<file path="src/rtl/max7219_driver.sv">
// MAX7219 3-wire serialiser: init command set after reset, then one frame per digit on each accepted update.
// Optional MAX7219_REFRESH_EN: after REFRESH_CYCLES idle cycles the init and digit frames are resent.
module max7219_driver #(
   parameter int unsigned CLK_DIV        = 2,
   parameter int unsigned NUM_DIGITS     = 8,
   parameter logic [3:0]  INTENSITY      = 4'h8,
   parameter int unsigned REFRESH_CYCLES = 1_000_000
) (
   input  logic                    clk,
   input  logic                    rst,
   input  logic [7*NUM_DIGITS-1:0] seg_in,
   input  logic [NUM_DIGITS-1:0]   dp_in,
   input  logic                    update,
   output logic                    ready,
   output logic                    sclk,
   output logic                    din,
   output logic                    load
);

   localparam int unsigned     DIV_W      = (CLK_DIV > 1) ? $clog2(CLK_DIV) : 1;
   localparam logic [DIV_W-1:0] DIV_LAST  = DIV_W'(CLK_DIV - 1);
   localparam logic [2:0]      INIT_LAST  = 3'd4;
   localparam logic [2:0]      DIGIT_LAST = 3'(NUM_DIGITS - 1);
   localparam logic [3:0]      SCAN_LIMIT = 4'(NUM_DIGITS - 1);

   localparam logic [1:0] ST_INIT   = 2'd0;
   localparam logic [1:0] ST_DIGITS = 2'd1;
   localparam logic [1:0] ST_IDLE   = 2'd2;

   // Each bit is a LOW then a HIGH half; the two GAP halves hold load high to latch the frame.
   localparam logic [1:0] PH_LOW  = 2'd0;
   localparam logic [1:0] PH_HIGH = 2'd1;
   localparam logic [1:0] PH_GAP0 = 2'd2;
   localparam logic [1:0] PH_GAP1 = 2'd3;

   if (CLK_DIV < 1 || NUM_DIGITS < 1 || NUM_DIGITS > 8 || REFRESH_CYCLES < 2) begin : g_bad_params
      $error("max7219_driver: illegal parameter value");
   end

   logic [1:0]       state_q, state_d;
   logic [2:0]       idx_q, idx_d;
   logic             busy_q, busy_d;
   logic [1:0]       phase_q, phase_d;
   logic [3:0]       bit_q, bit_d;
   logic [DIV_W-1:0] div_q, div_d;
   logic [7:0]       snap_q [NUM_DIGITS];
   logic [7:0]       snap_d [NUM_DIGITS];
   logic             sclk_q, sclk_d;
   logic             din_q, din_d;
   logic             load_q, load_d;
   logic             ready_q, ready_d;

   logic             start_frame;
   logic             frame_done;
   logic             shifting_d;
   logic [15:0]      word_d;
   logic [7:0]       dig_byte [NUM_DIGITS];

`ifdef MAX7219_REFRESH_EN
   localparam int unsigned      IDLE_W    = $clog2(REFRESH_CYCLES);
   localparam logic [IDLE_W-1:0] IDLE_LAST = IDLE_W'(REFRESH_CYCLES - 1);
   logic [IDLE_W-1:0] idle_cnt_q, idle_cnt_d;
`endif

   // Register data byte: D7=dp, D6..D0 = ~A..~G (input is active-low GFEDCBA).
   for (genvar gi = 0; gi < NUM_DIGITS; gi++) begin : g_map
      assign dig_byte[gi] = {dp_in[gi],
                             ~seg_in[7*gi+0], ~seg_in[7*gi+1], ~seg_in[7*gi+2],
                             ~seg_in[7*gi+3], ~seg_in[7*gi+4], ~seg_in[7*gi+5],
                             ~seg_in[7*gi+6]};
   end

   always_comb begin
      state_d     = state_q;
      idx_d       = idx_q;
      busy_d      = busy_q;
      phase_d     = phase_q;
      bit_d       = bit_q;
      div_d       = div_q;
      snap_d      = snap_q;
      start_frame = 1'b0;
      frame_done  = 1'b0;
`ifdef MAX7219_REFRESH_EN
      idle_cnt_d  = '0;
`endif

      if (busy_q) begin
         if (div_q == DIV_LAST) begin
            div_d = '0;
            case (phase_q)
               PH_LOW:  phase_d = PH_HIGH;
               PH_HIGH: begin
                  if (bit_q == 4'd0) begin
                     phase_d = PH_GAP0;
                  end else begin
                     phase_d = PH_LOW;
                     bit_d   = bit_q - 4'd1;
                  end
               end
               PH_GAP0: phase_d = PH_GAP1;
               default: frame_done = 1'b1;
            endcase
         end else begin
            div_d = div_q + DIV_W'(1);
         end
      end

      // Sequencing decisions happen only between frames, so the next frame follows with no dead cycle.
      if (!busy_q || frame_done) begin
         case (state_q)
            ST_INIT: begin
               start_frame = 1'b1;
               if (busy_q) begin
                  if (idx_q == INIT_LAST) begin
                     state_d = ST_DIGITS;
                     idx_d   = '0;
                  end else begin
                     idx_d = idx_q + 3'd1;
                  end
               end
            end
            ST_DIGITS: begin
               if (!busy_q) begin
                  start_frame = 1'b1;
               end else if (idx_q == DIGIT_LAST) begin
                  state_d = ST_IDLE;
                  busy_d  = 1'b0;
               end else begin
                  idx_d       = idx_q + 3'd1;
                  start_frame = 1'b1;
               end
            end
            default: begin
               if (update) begin
                  snap_d      = dig_byte;
                  state_d     = ST_DIGITS;
                  idx_d       = '0;
                  start_frame = 1'b1;
               end
`ifdef MAX7219_REFRESH_EN
               else if (idle_cnt_q == IDLE_LAST) begin
                  state_d     = ST_INIT;
                  idx_d       = '0;
                  start_frame = 1'b1;
               end else begin
                  idle_cnt_d = idle_cnt_q + IDLE_W'(1);
               end
`endif
            end
         endcase
      end

      if (start_frame) begin
         busy_d  = 1'b1;
         phase_d = PH_LOW;
         bit_d   = 4'd15;
         div_d   = '0;
      end
   end

   always_comb begin
      word_d = 16'h0000;
      if (state_d == ST_INIT) begin
         case (idx_d)
            3'd0:    word_d = 16'h0F00;
            3'd1:    word_d = 16'h0900;
            3'd2:    word_d = {8'h0A, 4'h0, INTENSITY};
            3'd3:    word_d = {8'h0B, 4'h0, SCAN_LIMIT};
            default: word_d = 16'h0C01;
         endcase
      end else begin
         word_d = {4'h0, {1'b0, idx_d} + 4'd1, snap_d[idx_d]};
      end
   end

   // Pins are registered from next-state so they come straight off flops.
   always_comb begin
      shifting_d = busy_d && (phase_d == PH_LOW || phase_d == PH_HIGH);
      load_d     = !shifting_d;
      sclk_d     = busy_d && (phase_d == PH_HIGH);
      din_d      = shifting_d && word_d[bit_d];
      ready_d    = (state_d == ST_IDLE);
   end

   always_ff @(posedge clk or posedge rst) begin
      if (rst) begin
         state_q <= ST_INIT;
         idx_q   <= '0;
         busy_q  <= 1'b0;
         phase_q <= PH_LOW;
         bit_q   <= '0;
         div_q   <= '0;
         for (int i = 0; i < NUM_DIGITS; i++) begin
            snap_q[i] <= 8'h00;
         end
         sclk_q  <= 1'b0;
         din_q   <= 1'b0;
         load_q  <= 1'b1;
         ready_q <= 1'b0;
      end else begin
         state_q <= state_d;
         idx_q   <= idx_d;
         busy_q  <= busy_d;
         phase_q <= phase_d;
         bit_q   <= bit_d;
         div_q   <= div_d;
         snap_q  <= snap_d;
         sclk_q  <= sclk_d;
         din_q   <= din_d;
         load_q  <= load_d;
         ready_q <= ready_d;
      end
   end

`ifdef MAX7219_REFRESH_EN
   always_ff @(posedge clk or posedge rst) begin
      if (rst) begin
         idle_cnt_q <= '0;
      end else begin
         idle_cnt_q <= idle_cnt_d;
      end
   end
`endif

   assign ready = ready_q;
   assign sclk  = sclk_q;
   assign din   = din_q;
   assign load  = load_q;

endmodule

</file>
<file path="config.mk">
export PLATFORM = ihp-sg13g2
export DESIGN_NAME = max7219_driver
export DESIGN_NICKNAME = d
export VERILOG_FILES = /design/src/rtl/max7219_driver.sv
export SDC_FILE = /design/constraint.sdc
export NUM_CORES = 1
export LEC_CHECK = 0
export ABC_AREA = 0
export BUFFER_PORTS_ARGS = -buffer_cell sg13g2_buf_2
export CELL_PAD_IN_SITES_DETAIL_PLACEMENT = 0
export CELL_PAD_IN_SITES_GLOBAL_PLACEMENT = 1
export CORE_AREA = 20 20 153 156
export CTS_CLUSTER_SIZE = 7
export DETAILED_ROUTE_END_ITERATION = 10
export DIE_AREA = 0 0 173 176
export PLACE_DENSITY = 0.88
export SETUP_SLACK_MARGIN = 0.1
export SLEW_MARGIN = 10
export SYNTH_ARGS = -nofsm -noshare
export SYNTH_HDL_FRONTEND = slang
export SYNTH_SLANG_ARGS = --single-unit
</file>
<file path="constraint.sdc">
create_clock -name clk -period 2.5 [get_ports clk]
set_input_delay 0.25 -clock clk [delete_from_list [all_inputs] [get_ports clk]]
set_output_delay 0.25 -clock clk [all_outputs]
set_load 0.01 [all_outputs]
</file>
## Word-level counts from Yosys, hierarchy flattened

Cells that the tools add are included.

- Output and inout bits: 4
- Input bits: 67
- Logic and storage cells: 156
- Bits in registers: 81

- Equal/unequal tests: 10
- $lt $le $gt $ge: 2
- Bitwise gates (word level): 57
- Add/subtract/negate cells: 4
- Reduce and logical (&&, ||, !) cells: 16
- Multiplexer cells: 49

Operator list:

| kind | number |
|---|---|
| $mux 64 | 3 |
| $not 1->1 | 56 |
| $pmux 11 s4 | 1 |
| $bmux 8 s3 | 1 |
| $mux 2 | 10 |
| $mux 4 | 5 |
| $mux 3 | 6 |
| $mux 16 | 1 |
| $mux 8 | 2 |
| $mux 1 | 15 |
| $logic_not 2->1 | 4 |
| $eq 2x1->1 const B | 3 |
| $eq 3x2->1 const B | 2 |
| $eq 3x3->1 const B | 2 |
| $pmux 2 s3 | 1 |
| $pmux 3 s2 | 1 |
| $lt 4x5->1 const B | 1 |
| $add 3x1->4 const B | 1 |
| $bmux 1 s4 | 1 |
| $eq 2x2->1 const B | 2 |
| $ge 4x4->1 const B | 1 |
| $logic_not 4->1 | 1 |
| $not 3->4 | 1 |
| $pmux 2 s2 | 1 |
| 12 further kinds | 16 |

## Longest topological paths before layout

Gate-level depths: netlist of run 1.

- Word-level depth: 15
- Gate-level depth with buffers: 15
- Mapped depth without buffers: 11

## Worst setup path after synthesis of run 1

OpenSTA, ideal clock, no wires.

- Path kind: register to register
- From: reg busy_q
- To: reg din_q, in the netlist din
- Data arrival time: 1.493 ns
- Data required time: 2.368 ns
- Setup slack: 0.875 ns
- Clock period less this slack: 1.625 ns
- Buffers on the path: 4
- Stages on the path, launching flop included: 14
- Library setup time: 0.132 ns
- Cells stage by stage: dfrbpq_1 -> buf_8 -> and3_1 -> buf_2 -> nor2_1 -> a21o_1 -> or2_2 -> buf_8 -> inv_8 -> buf_8 -> mux4_1 -> a221oi_1 -> and4_1 -> a221oi_1

- Longest elaborated chain between the ends: 11
- Elaborated cells on any way between the ends: 42
- Classes of those cells: add/sub (1); eq/ne (4); mux (28); bitwise (1); reduce/logical (8)

RTL lines:

| item | RTL line | text |
|---|---|---|
| from (decl) | 42 | `logic busy_q, busy_d;` |
| from (signal assigned) | 203 | `busy_q <= busy_d;` |
| $mux 3 (tied with other cells) | 123 | `if (!busy_q) begin` |
| $pmux 3 s2 or $logic_or 1x1->1 (tied branches) | 110, 109 |  |
| $mux 3 | 109 | `if (!busy_q \|\| frame_done) begin` |
| $not 3->4 (not written as such) | 172 | `word_d = {4'h0, {1'b0, idx_d} + 4'd1, snap_d[idx_d]};` |
| $bmux 8 s3 | 172 |  |
| $mux 8 (not written as such) (2 in series) | 172 |  |
| $mux 16 | 163 | `if (state_d == ST_INIT) begin` |
| $bmux 1 s4 | 181 | `din_d = shifting_d && word_d[bit_d];` |
| $mux 1 (not written as such) | 181 |  |
| $logic_and 1x1->1 * | 181 |  |
| via din_d | 49 | `logic din_q, din_d;` |
| to (signal assigned) | 209 | `din_q <= din_d;` |
| to (decl) | 49 |  |

Mark *: on every way through the listed nets, which the timed path passes. The rest lies on a longest branch. The select of a mux whose other input is x is not followed.
A chain may end at the register's enable or synchronous reset.

## Final worst setup path of run 1

- From: reg phase_q[1]
- To: reg din_q, in the netlist din

- Longest elaborated chain between the ends: 15
- Elaborated cells on any way between the ends: 41
- Classes of those cells: add/sub (1); eq/ne (6); mux (24); bitwise (1); reduce/logical (9)

RTL lines:

| item | RTL line | text |
|---|---|---|
| from (decl) | 43 | `logic [1:0] phase_q, phase_d;` |
| from (signal assigned) | 204 | `phase_q <= phase_d;` |
| $eq 2x1->1 (tied with other cells) | 90 | `case (phase_q)` |
| $reduce_or 3->1 (no line) | - |  |
| $mux 1 | 90 |  |
| $mux 1 | 88 | `if (div_q == DIV_LAST) begin` |
| $mux 1 | 87 | `if (busy_q) begin` |
| $logic_or 1x1->1 | 109 |  |
| $mux 3 | 109 |  |
| $not 3->4 (not written as such) | 172 |  |
| $bmux 8 s3 | 172 |  |
| $mux 8 (not written as such) (2 in series) | 172 |  |
| $mux 16 | 163 |  |
| $bmux 1 s4 | 181 |  |
| $mux 1 (not written as such) | 181 |  |
| $logic_and 1x1->1 * | 181 |  |
| via din_d | 49 |  |

Marks and branches as above.

==> metrics, run 1 <==
ant diodes 0; violated checks max-fanout violations; pwr dens approximately 290 nW/µm²; WL final 16300 µm; Synthesis Warnings 1; Worst Hold Slack 0.0501 ns; Area after DPL ~8600 µm²; Post-Syn Nets about 520; Num Clock Sinks just over 80; largest net degree at the start of global routing 17; layout cell share with drive strength beyond 1 0.175; DR iter-0 viols 290; global placer's final weighted congestion between 0.5 and 0.6; CP max-delay cell nand3_1; # IOs a little over 70; Slew HR 0.820; CP required between 2 and 3 ns; fill count 1001; Slew @ Worst Pin 0.452 ns; Peak VDD IR between 0.004 and 0.005 V; area delta synth->final 11.0%; sw frac 0.148; Max Buffers Root-to-Sink 2; H-tree levels 4; Core Area 17500 µm²; switching power approximately 390 µW; Arr. time, crit path approximately 2.4 ns; #FFs+latches synth a little over 80; starting density of the core 0.464; vias in the first global route between 3000 and 4000; chip height around 180 µm; most frequent cells in the layout dfrbpq_1, buf_2, nand2_1, o21ai_1, buf_1; Setup Viol. Count Final 0; leakage 0.581 µW; CP endpoint kind register; TritonCTS clock tree built; pre-CTS setup slack 0.362 ns; Slew Limit Fails 0; RSZ-0062 raised after global routing false; DR WL/cell 28.6 µm; R2R Setup Slk ~0.3 ns; number of tapcells 0; Worst-path clk slew ~0.04 ns; Remaining DRCs 0; Internal 2260 µW; count of cell types in the netlist 38; Final nets 624; Period minus WS final approximately 2.2 ns; setup bufs post-CTS 0; Final Cell Area roughly 9000 µm²; fmax ~450 MHz; synthesized area per cell 17.9 µm²; grt total ovfl 0; IO Port Bufs 70; period utilization 0.880; sequential power share 0.651; logic gate share of total power 0.024; Total GRT Usage 0.0729; Final Hold Fails 0; Post-Syn Area roughly 8100 µm²; max-fanout violation count 1; Synth Instances approximately 450; Setup Crit Path Kind reg -> reg; post-CTS sizing 0; sequential area share after synthesis 0.488; initial antenna violation count 0; routed vias/inst 6.39; Final WS setup about 0.3 ns; clk_skew 0.00757 ns; CP Max Fanout 7; CP Launch Type register; area of the die between 30000 and 40000 µm²; outcome finished, violations left; CTS Buf Count 17; max-cap viol count 0; # hold bufs at CTS 0; Core Rows 35; min-delay worst type in -> reg; DR vias around 3600; clock share of power 0.325; global-route wire length before repair 25100 µm; Detail Route Antenna Nets 0; first-pass iteration count of the detailed router 4; total power about 2700 µW; Skew-Pair Late Insertion Delay between 0.3 and 0.4 ns; setup TNS 0 ns; Final HPWL DP approximately 13000 µm; clock root cell buf_4; worst-path cell chain nand3_1 > nor4_2 > a22oi_1 > buf_1 > mux4_1 > o21ai_1 > o21ai_1 > a221oi_1 > a21oi_1 > a221oi_1; Worst path max stage delay about 0.31 ns; Die X roughly 170 µm; commonest non-fill, non-tap cell in the layout dfrbpq_1
flip-flops by register name, indices dropped and copies added (netlist names):
name and count:
div_q 1, sclk 1, idx_q 3, busy_q 1, phase_q 2, state_q 2, bit_q 4, din 1
ready 1, snap_q 64, load 1
through the flow:
step | util | std cells
finish | 0.515 | 570
global route | 0.515 | 570
CTS | 0.515 | 570
detailed placement | 0.488 | 538
global placement | 0.488 | 538
floorplan | - | 454
synth_stat cells, drive strengths merged:
library cell	count	area (µm²)
buf	36	581
nand3	13	118
a221oi	9	131
nor4	3	43.5
nand2b	11	99.8
or2	3	29.0
nor2	33	243
and4	2	29.0
and2	7	63.5
mux4	10	381
nor3	9	96.2
a22oi	8	86.8
nand4	5	54.4
a21o	7	88.9
xor2	2	29.0
o21ai	56	508
mux2	28	508
nor2b	7	67.1
nand2	64	468
xnor2	1	14.5
dfrbpq	81	3970
and3	7	88.9
inv	27	165
or3	1	12.7
nand3b	6	76.2
a21oi	18	180
power groups by stage:
stage / logic [µW] / clock network, µW / registers [µW]
after floorplan: 15.3 / 0 / 1750
after global placement: 62.1 / 0 / 1740
after detailed placement: 63.3 / 0 / 1740
after CTS: 63.7 / 872 / 1730
after global routing: 68.7 / 927 / 1720
final: 63.1 / 862 / 1730
cells by family after synthesis:
kind of cell | share of synthesized area
AOI/OAI and AO/OA | 0.122
xor gates and xnor gates | 0.00536
DFF | 0.488
buffers and inverters | 0.0917
and+or+nand+nor | 0.183
muxes | 0.109
routing by layer:
layer,track usage,part of all wire,wire length [µm],vias to the layer above
Metal1,-,-,-,1852
Metal2,0.192,0.52,8490,1680
Metal3,0.108,0.43,7040,111
Metal4,0.00196,0.046,745,0
Metal5,0,0,0,-
final cells by class:
class,instances,area [µm²],area share
Timing Repair Buffer,120,1010,0.111
Multi-Input combinational cell,310,3420,0.378
Sequential cell,81,3970,0.440
Inverter,27,165,0.0183
Clock buffer,17,392,0.0434
Clock inverter,15,81.6,0.00904
path summary, 6_finish.rpt:
path / start / to / cells past startpoint
max in group asynchronous: rst / snap_q[44] / 5
hold reg to reg: snap_q[2] / snap_q[2] / 2
setup reg to reg: phase_q[1] / din / 10
setup / recovery: phase_q[1] / din / 10
min in group asynchronous: rst / snap_q[18] / 2
hold / removal: seg_in[20] / snap_q[40] / 2
critical path, delay by kind of cell, from the launching register on:
family	cells	cell delay, ns
buffers and inverters	1	0.24
DFF	1	0.26
muxes	1	0.23
AOI/OAI and AO/OA	6	0.82
and+or+nand+nor	2	0.50
(Power assumes the default switching activity.)
==> run 2: changes to the inputs <==
--- a/config.mk
+++ b/config.mk
@@ -7,13 +7,11 @@
 export LEC_CHECK = 0
 export ABC_AREA = 0
 export BUFFER_PORTS_ARGS = -buffer_cell sg13g2_buf_2
-export CELL_PAD_IN_SITES_DETAIL_PLACEMENT = 0
-export CELL_PAD_IN_SITES_GLOBAL_PLACEMENT = 1
 export CORE_AREA = 20 20 153 156
 export CTS_CLUSTER_SIZE = 7
 export DETAILED_ROUTE_END_ITERATION = 10
 export DIE_AREA = 0 0 173 176
-export PLACE_DENSITY = 0.88
+export PLACE_DENSITY = 0.75
 export SETUP_SLACK_MARGIN = 0.1
 export SLEW_MARGIN = 10
 export SYNTH_ARGS = -nofsm -noshare
==> run 2 against run 1 <==
Effect of this change: the flow still finishes with violations (max-fanout violations); first-iteration DRC count decreased by 37%; sequential share of layout area decreased by 0.22 points; clock skew decreased by 0.0018 ns; global-route usage decreased by 0.27 points; via count decreased by 0.47%; largest power group unchanged.
==> metrics, run 2 (synthesis gave the netlist of run 1 again) <==
outcome finished, violations left; violated checks max-fanout violations; starting density of the core 0.464; # hold bufs at CTS 0; period utilization 0.849; Slew @ Worst Pin 0.310 ns; fmax 471 MHz; wire length on Metal3 approximately 6900 µm; switching power just under 400 µW; Reg-to-Reg End din; Final HPWL DP 12600 µm; IO Port Bufs 70; CP required ~2.7 ns; Setup Viol. Count Final 0; Routed Metal2 length approximately 8300 µm; RR Startpoint busy_q; clock share of power 0.325; CP endpoint kind register; Area after DPL 8590 µm²; area delta synth->final 11.6%; vias in the first global route ~3700; Hold Crit Depth 2; area of the die between 30000 and 40000 µm²; number of tapcells 0; Internal between 2000 and 2500 µW; first-pass iteration count of the detailed router 5; Worst path max stage delay ~0.27 ns; Num Clock Sinks slightly above 80; Arr. time, crit path ~2.3 ns; largest net degree at the start of global routing 17; CTS Buf Count 17; Hold Crit Start seg_in[39]; CP Launch Type register; Period minus WS final ~2.1 ns; layout cell share with drive strength beyond 1 0.173; DR top layer Metal4; pre-CTS setup slack around 0.28 ns; Final Cell Area between 9000 and 10000 µm²; Worst-path clk slew 0.04 ns; # IOs 71; Total GRT Usage 0.0702; Largest Register snap_q; chip height 176 µm; Worst Hold Slack around 0.056 ns; R2R depth 11; DR iter-0 viols 184; setup TNS 0 ns; Skew-Pair Late Insertion Delay approximately 0.33 ns; Setup Crit Path Kind reg -> reg; grt total ovfl 0; post-CTS sizing 0; max-fanout violation count 1; RSZ-0062 raised after global routing false; pwr dens ~300 nW/µm²; clk_skew roughly 0.0057 ns; Core Area 17500 µm²; ant diodes 0; global placer's final weighted congestion about 0.52; Remaining DRCs 0; Final WS setup roughly 0.38 ns; Final Hold Fails 0; most frequent cells in the layout dfrbpq_1, buf_2, nand2_1, o21ai_1, buf_1; Final nets 631; routed vias/inst approximately 6.3; Hold EP snap_q[18]; total power between 2000 and 3000 µW; clock root cell buf_4; H-tree levels 4; biggest regs snap_q (64), bit_q (4), idx_q (3); R2R Setup Slk between 0.3 and 0.4 ns; logic gate share of total power 0.024; DR WL Metal4 between 500 and 600 µm; TritonCTS clock tree built; max reg flops 64; Core Rows 35; max-cap viol count 0; Detail Route Antenna Nets 0; Buf/Inv on CP 4; worst-path cell chain buf_1 > buf_1 > a21oi_2 > and2_1 > or2_2 > inv_8 > buf_1 > mux4_1 > a221oi_1 > and4_1 > a221oi_1; CP Max Fanout 8; Die X 173 µm; global-route wire length before repair about 24000 µm; initial antenna violation count 0; Slew Limit Fails 0; min-delay worst type in -> reg; sequential power share 0.652; Max Buffers Root-to-Sink 2; CP top delay family buffers and inverters; CP max-delay cell mux4_1; cell mode on critical path buf_1; WL final around 16000 µm; commonest non-fill, non-tap cell in the layout dfrbpq_1; DR vias ~3600; leakage roughly 0.58 µW; Slew HR 0.876; Peak VDD IR between 0.005 and 0.006 V; sw frac 0.147; DR WL/cell 27.3 µm
==> run 2: changes by cell type in the layout (fill, tap and decap cells not counted) <==
| cell | before | now |
|---|---|---|
| buf_2 | 70 | 71 |
| buf_1 | 49 | 56 |
| buf_4 | 2 | 1 |
==> run 2: stage by stage <==
stage | std cells | util
2_1_floorplan | 454 | -
3_3_place_gp | 543 | 0.490
3_5_place_dp | 543 | 0.490
4_1_cts | 575 | 0.517
5_1_grt | 577 | 0.518
6_report | 577 | 0.518
==> run 2: repair_timing <==
action,in CTS,in global routing
endpoints found under the hold margin,0,0
setup buffers,0,2
setup endpoints to repair,0,1
==> run 2: area by class of cell <==
class                   count  area [µm²]
fillers                   974        8450
flip-flops and latches     81        3970
multi-input cells         310        3420
repair buffers            127        1050
clock buffers              17         392
inverters                  27         165
clock inverters            15        81.6
==> run 2: power groups by stage <==
stage                     Clock, µW  Sequential, µW  Combinational [µW]
final                           860            1730                62.3
after detailed placement          0            1740                62.7
after global placement            0            1740                61.9
after floorplan                   0            1750                15.3
after CTS                       876            1730                62.9
after global routing            927            1720                68.0
==> run 2: how the worst max path moves through the flow <==
stage               start  endpoint  slack (ns)  cells past startpoint
2_1_floorplan         rst  bit_q[0]        0.64                      1
3_3_place_gp       busy_q       din        0.43                     11
3_5_place_dp   phase_q[1]       din        0.28                     11
4_1_cts        phase_q[1]       din        0.26                     11
5_1_grt        phase_q[1]       din        0.25                     11
6_report           busy_q       din        0.38                     11
==> run 2: routing by layer <==
metal / track usage / vias up
Metal5: 0 / -
Metal3: 0.107 / 106
Metal2: 0.183 / 1648
Metal4: 0 / 0
Metal1: - / 1872
==> run 2: worst reg2reg max path, stage by stage (launching register included) <==
cell,delay (ns)
dfrbpq_1,0.22
buf_1,0.14
buf_1,0.20
a21oi_2,0.16
and2_1,0.11
or2_2,0.24
inv_8,0.06
buf_1,0.17
mux4_1,0.27
a221oi_1,0.16
and4_1,0.20
a221oi_1,0.07
